[src/rtl/fnv_lane_reduce_pkg.sv]
// rtl/fnv_lane_reduce_pkg.sv - shared FNV constants, mix functions and reduce FSM states
package FnvPkg;

   localparam logic [31:0] FNV_PRIME_C  = 32'h01000193;
   localparam logic [31:0] FNV_OFFSET_C = 32'h811c9dc5;

   typedef enum logic [0:0] {
      ACCUM = 1'b0,
      EMIT  = 1'b1
   } fnv_reduce_state_t;

   // Products are truncated to 32 bits by the assignment width.
   function automatic logic [31:0] fnv1(input logic [31:0] x, input logic [31:0] y,
                                        input logic [31:0] p = FNV_PRIME_C);
      logic [31:0] w_prod;
      w_prod = x * p;
      return w_prod ^ y;
   endfunction

   function automatic logic [31:0] fnv1a(input logic [31:0] x, input logic [31:0] y,
                                         input logic [31:0] p = FNV_PRIME_C);
      logic [31:0] w_mix;
      w_mix = x ^ y;
      return w_mix * p;
   endfunction

endpackage

[src/rtl/fnv_lane_reduce_step.sv]
// rtl/fnv_lane_reduce_step.sv - combinational FNV step, shared by the map and reduce stages
module fnv_step
   import FnvPkg::*;
#(
   parameter bit          USE_FNV1A = 1'b1,
   parameter logic [31:0] FNV_PRIME = FNV_PRIME_C
) (
   input  logic [31:0] i_h,
   input  logic [31:0] i_d,
   output logic [31:0] o_h
);

   generate
      if (USE_FNV1A) begin : g_fnv1a
         assign o_h = fnv1a(i_h, i_d, FNV_PRIME);
      end else begin : g_fnv1
         assign o_h = fnv1(i_h, i_d, FNV_PRIME);
      end
   endgenerate

endmodule

[src/rtl/fnv_lane_reduce.sv]
// rtl/fnv_lane_reduce.sv - folds NUM_WORDS map-stage words into one 32-bit lane digest
module fnv_lane_reduce
   import FnvPkg::*;
#(
   parameter int          NUM_WORDS  = 16,
   parameter logic [31:0] FNV_OFFSET = FNV_OFFSET_C,
   parameter logic [31:0] FNV_PRIME  = FNV_PRIME_C,
   parameter bit          USE_FNV1A  = 1'b1
) (
   input  logic        clk,
   input  logic        rst_n,
   input  logic        flush,
   input  logic        in_valid,
   output logic        in_ready,
   input  logic [31:0] in_data,
   output logic        out_valid,
   input  logic        out_ready,
   output logic [31:0] out_hash,
   output logic [15:0] word_cnt
);

   localparam logic [15:0] LAST_IDX = 16'(NUM_WORDS - 1);

   fnv_reduce_state_t r_state;
   logic [31:0]       r_hash;
   logic [31:0]       r_out_hash;
   logic [15:0]       r_word_cnt;
   logic              r_out_valid;
   logic              r_armed;
   logic [31:0]       w_next_hash;
   logic              w_accept;

   fnv_step #(
      .USE_FNV1A(USE_FNV1A),
      .FNV_PRIME(FNV_PRIME)
   ) u_step (
      .i_h(r_hash),
      .i_d(in_data),
      .o_h(w_next_hash)
   );

   // r_armed keeps in_ready low until the first clock after reset release.
   assign in_ready  = r_armed & (r_state == ACCUM);
   assign w_accept  = in_valid & in_ready;
   assign out_valid = r_out_valid;
   assign out_hash  = r_out_hash;
   assign word_cnt  = r_word_cnt;

   always_ff @(posedge clk or negedge rst_n) begin
      if (!rst_n) begin
         r_state     <= ACCUM;
         r_hash      <= FNV_OFFSET;
         r_out_hash  <= '0;
         r_word_cnt  <= '0;
         r_out_valid <= 1'b0;
         r_armed     <= 1'b0;
      end else begin
         r_armed <= 1'b1;
         if (flush) begin
            r_state     <= ACCUM;
            r_hash      <= FNV_OFFSET;
            r_word_cnt  <= '0;
            r_out_valid <= 1'b0;
         end else if (r_state == ACCUM) begin
            if (w_accept) begin
               r_hash <= w_next_hash;
               if (r_word_cnt == LAST_IDX) begin
                  r_state     <= EMIT;
                  r_out_hash  <= w_next_hash;
                  r_out_valid <= 1'b1;
                  r_word_cnt  <= '0;
               end else begin
                  r_word_cnt <= r_word_cnt + 16'd1;
               end
            end
         end else if (out_ready) begin
            r_state     <= ACCUM;
            r_hash      <= FNV_OFFSET;
            r_out_valid <= 1'b0;
         end
      end
   end

   a_out_hold: assert property (@(posedge clk) disable iff (!rst_n)
      (r_out_valid && !out_ready && !flush) |=> (r_out_valid && $stable(r_out_hash)));

   a_no_ready_in_emit: assert property (@(posedge clk) disable iff (!rst_n)
      r_out_valid |-> !in_ready);

endmodule
[config.mk]
export PLATFORM = asap7
export DESIGN_NAME = fnv_lane_reduce
export DESIGN_NICKNAME = d
export VERILOG_FILES = /design/src/rtl/fnv_lane_reduce_pkg.sv /design/src/rtl/fnv_lane_reduce_step.sv /design/src/rtl/fnv_lane_reduce.sv
export SDC_FILE = /design/constraint.sdc
export NUM_CORES = 1
export LEC_CHECK = 0
export BUFFER_PORTS_ARGS = -buffer_cell BUFx2_ASAP7_75t_R
export CAP_MARGIN = 20
export CELL_PAD_IN_SITES_DETAIL_PLACEMENT = 1
export CELL_PAD_IN_SITES_GLOBAL_PLACEMENT = 2
export CORE_ASPECT_RATIO = 0.8
export CORE_MARGIN = 2.5
export CORE_UTILIZATION = 35
export CORNER = BC
export CTS_BUF_LIST = BUFx2_ASAP7_75t_R
export DETAILED_ROUTE_END_ITERATION = 10
export MAX_ROUTING_LAYER = M5
export PLACE_DENSITY_LB_ADDON = 0.1
export SYNTH_ARGS = -nofsm -noshare
export SYNTH_HDL_FRONTEND = slang
export SYNTH_SLANG_ARGS = --single-unit
export TNS_END_PERCENT = 30
[constraint.sdc]
# times in ps, capacitances in fF
create_clock -name clk -period 760 [get_ports clk]
set_input_delay 152 -clock clk [delete_from_list [all_inputs] [get_ports clk]]
set_output_delay 152 -clock clk [all_outputs]
set_load 0.5 [all_outputs]
==> metrics.md <==
| Metric | Value |
|---|---|
| Status | `finished clean` |
| RSZ-0062 raised after global routing | `no` |
| Ys flop type | `DFFASRHQNx1` |
| Hold-fix buffers, CTS | `0` |
| Mapped Avg Cell Area | `0.1312 sq um` |
| Synth-to-Final Area Change | `8.455%` |
| Most frequent cells in the layout | `170 x XNOR2x2, 130 x INVx1, 102 x AND2x2, 95 x BUFx2, 90 x XOR2x2` |
| Netlist cell types | `39` |
| Min-Delay Path Depth | `1` |
| CP required | `809 ps` |
| Maximum clock frequency | `1.518 GHz` |
| Hold Crit Class | `register to register` |
| DRT iter0 DRCs | `183` |
| CP endpoint kind | `register` |
| Fin Setup TNS | `0 ps` |
| R2R depth | `18` |
| Rel. slew slack | `37.94%` |
| Most common cell after layout, fill and taps aside | `XNOR2x2` |
| PortBufs | `86` |
| Pins Over Slew Limit | `0` |
| Top Family by Delay on Critical Path | `compound AO/OA/AOI/OAI gates` |
| Critical path type | `input port to register` |
| Post-DP HPWL | `3404 um` |
| Initial core utilization | `35.95%` |
| Placer Congestion | `between 0.6 and 0.7` |
| Post-route cell area | `around 170 sq um` |
| Synth Register Bits | `83` |
| Core area | `430.3 sq um` |
| Reg clk slew, reported paths | `approximately 33 ps` |
| Crit. path cell count | `19` |
| CTS buffer count | `9` |
| Largest net degree at the start of global routing | `~50` |
| Die height | `23.80 um` |
| Layout Nets | `around 1400` |
| Final hold slack | `39.00 ps` |
| Vias in the first global route | `9998` |
| Crit path time final | `658.9 ps` |
| Tot GR Track Use | `9.416%` |
| H-tree levels | `3` |
| Worst EP arrival | `708 ps` |
| IO Pins | `87` |
| Final setup fails | `0` |
| Worst skew pair latency | `between 50 and 60 ps` |
| Chip Width | `28.50 um` |
| Max-Cap Viols | `0` |
| Final Hold Fails | `0` |
| Post-CTS sizing | `0` |
| CTS Buffer Depth | `2` |
| DIE AREA | `678.4 sq um` |
| Buf/Inv on CP | `1` |
| Worst R2R Setup Slack | `152 ps` |
| CP peak stage delay | `78 ps` |
| Mapped Cells | `1179` |
| Register area share after synthesis | `between 20% and 30%` |
| Drt pass-1 iters | `3` |
| CP cell instances | `BUFx2, XNOR2x2, AND3x1, AO21x1, XNOR2x2, XOR2x2, AND3x1, FAx1, XOR2x2, FAx1, OA222x2, OA21x2, OA21x2, OA21x2, OA222x2, AO211x2, AOI21x1, OR4x1, OA211x2` |
| Most common cell on crit path | `OA21x2` |
| Routed WL | `4158 um` |
| CTS tree | `done` |
| Total grt overflow | `0` |
| Pre-CTS WS | `47.26 ps` |
| Crit path max-delay cell type | `FAx1` |
| Routed Antenna Nets | `0` |
| TritonCTS Sinks | `between 80 and 90` |
| Drt wl/cell | `2.834 um` |
| Share of layout cells above drive strength 1 | `44.85%` |
| Final worst-path cycle share | `86.70%` |
| Wire length of the first global-routing pass | `6106 um` |
| Drc violations | `0` |
| Post-layout worst setup margin | `101.1 ps` |
| Slew @ Worst Pin | `198.6 ps` |
| Post-DP Area | `166.3 sq um` |
| Vias per cell | `7.288` |
| Asr flop ratio synth | `100.0%` |
| Site Rows | `68` |
| Critical path launch point type | `input port` |
| Critical path fanouts, max | `20` |
| Post-CTS Setup Bufs | `0` |
| Clock Root Buffer | `BUFx2` |
| # diodes | `0` |
| Vias | `10690` |
| Ys Warns | `1` |
| Mapped Area | `154.7 sq um` |
| Setup Skew | `5.846 ps` |
metal layers:
metal	vias to the layer above	routed length, um	GRT usage (%)
M1	3980	-	-
M2	6298	1818	17.20
M3	337	2023	14.81
M4	77	214	1.692
M5	0	101	1.145
M6	0	0	-
M7	-	0	-
kinds of logic (layout without fill, tap and decap cells):
logic type      Yosys count  after routing  share of synthesized area (%)
fa+ha+maj                92             92                          10.30
simple gates            344            344                          19.73
buf+inv                 172            241                          5.665
flops                    83             83                          20.34
xor+xnor                266            266                          27.64
other cells               1             84                        0.02828
compound gates          221            221                          16.30
worst reg2reg max path: stages, from the launching register on:
cell         delay (ps)
DFFASRHQNx1          58
XNOR2x2              48
AND3x1               31
AO21x1               13
XNOR2x2              28
XOR2x2               27
AND3x1               23
FAx1                 49
XOR2x2               34
FAx1                 78
OA222x2              44
OA21x2               20
OA21x2               19
OA21x2               17
OA222x2              28
AO211x2              22
AOI21x1              15
OR4x1                27
OA211x2              26
final timing paths:
kind	to	startpoint
worst max-delay path	out_hash[30]	in_data[1]
worst min-delay path	out_hash[8]	out_hash[8]
worst max register to register	out_hash[30]	r_hash[1]
worst min register to register	out_hash[8]	out_hash[8]
max in group asynchronous	r_hash[2]	rst_n
min in group asynchronous	word_cnt[15]	rst_n
per-stage QoR:
stage	util, %	instances
4_1_cts	38.99	1467
6_report	38.99	1467
3_3_place_gp	38.64	1451
3_5_place_dp	38.64	1451
5_1_grt	38.99	1467
2_1_floorplan	-	1262
cells in the mapped netlist, drive strengths merged (12+ instances only):
master       n  area [sq um]
AO22        16         2.100
AND4        15         1.531
AOI21       14         1.633
BUF         42         3.076
DFFASRHQN   83         31.46
OA21        30         3.062
FA          53         10.82
XNOR2      176         28.31
OR2         22         1.925
AND2       102         8.923
AND3        65         5.701
OR3         40         3.499
INV        130         5.686
NOR2        36         3.149
AO21        87         7.669
MAJ         39         5.118
XOR2        90         14.43
NAND2       54         4.724
OA211       12         1.400
state kept, by name (all words and copies together), names as in the netlist:
name,count
out_valid,1
word_cnt,16
r_state,1
r_hash,32
r_armed,1
out_hash,32
cell type report:
type / count / area (sq um)
Tap cell: 136 / 3.966
Inverter: 130 / 5.686
Tie cell: 84 / 3.674
Multi-Input combinational cell: 923 / 114.4
Clock buffer: 9 / 0.6561
Clock inverter: 7 / 0.8456
Timing Repair Buffer: 95 / 7.057
Fill cell: 2639 / 262.5
Sequential cell: 83 / 31.46
Power is not shown: default switching activity piles up to over one toggle a cycle in this logic, so the estimate is an artifact.
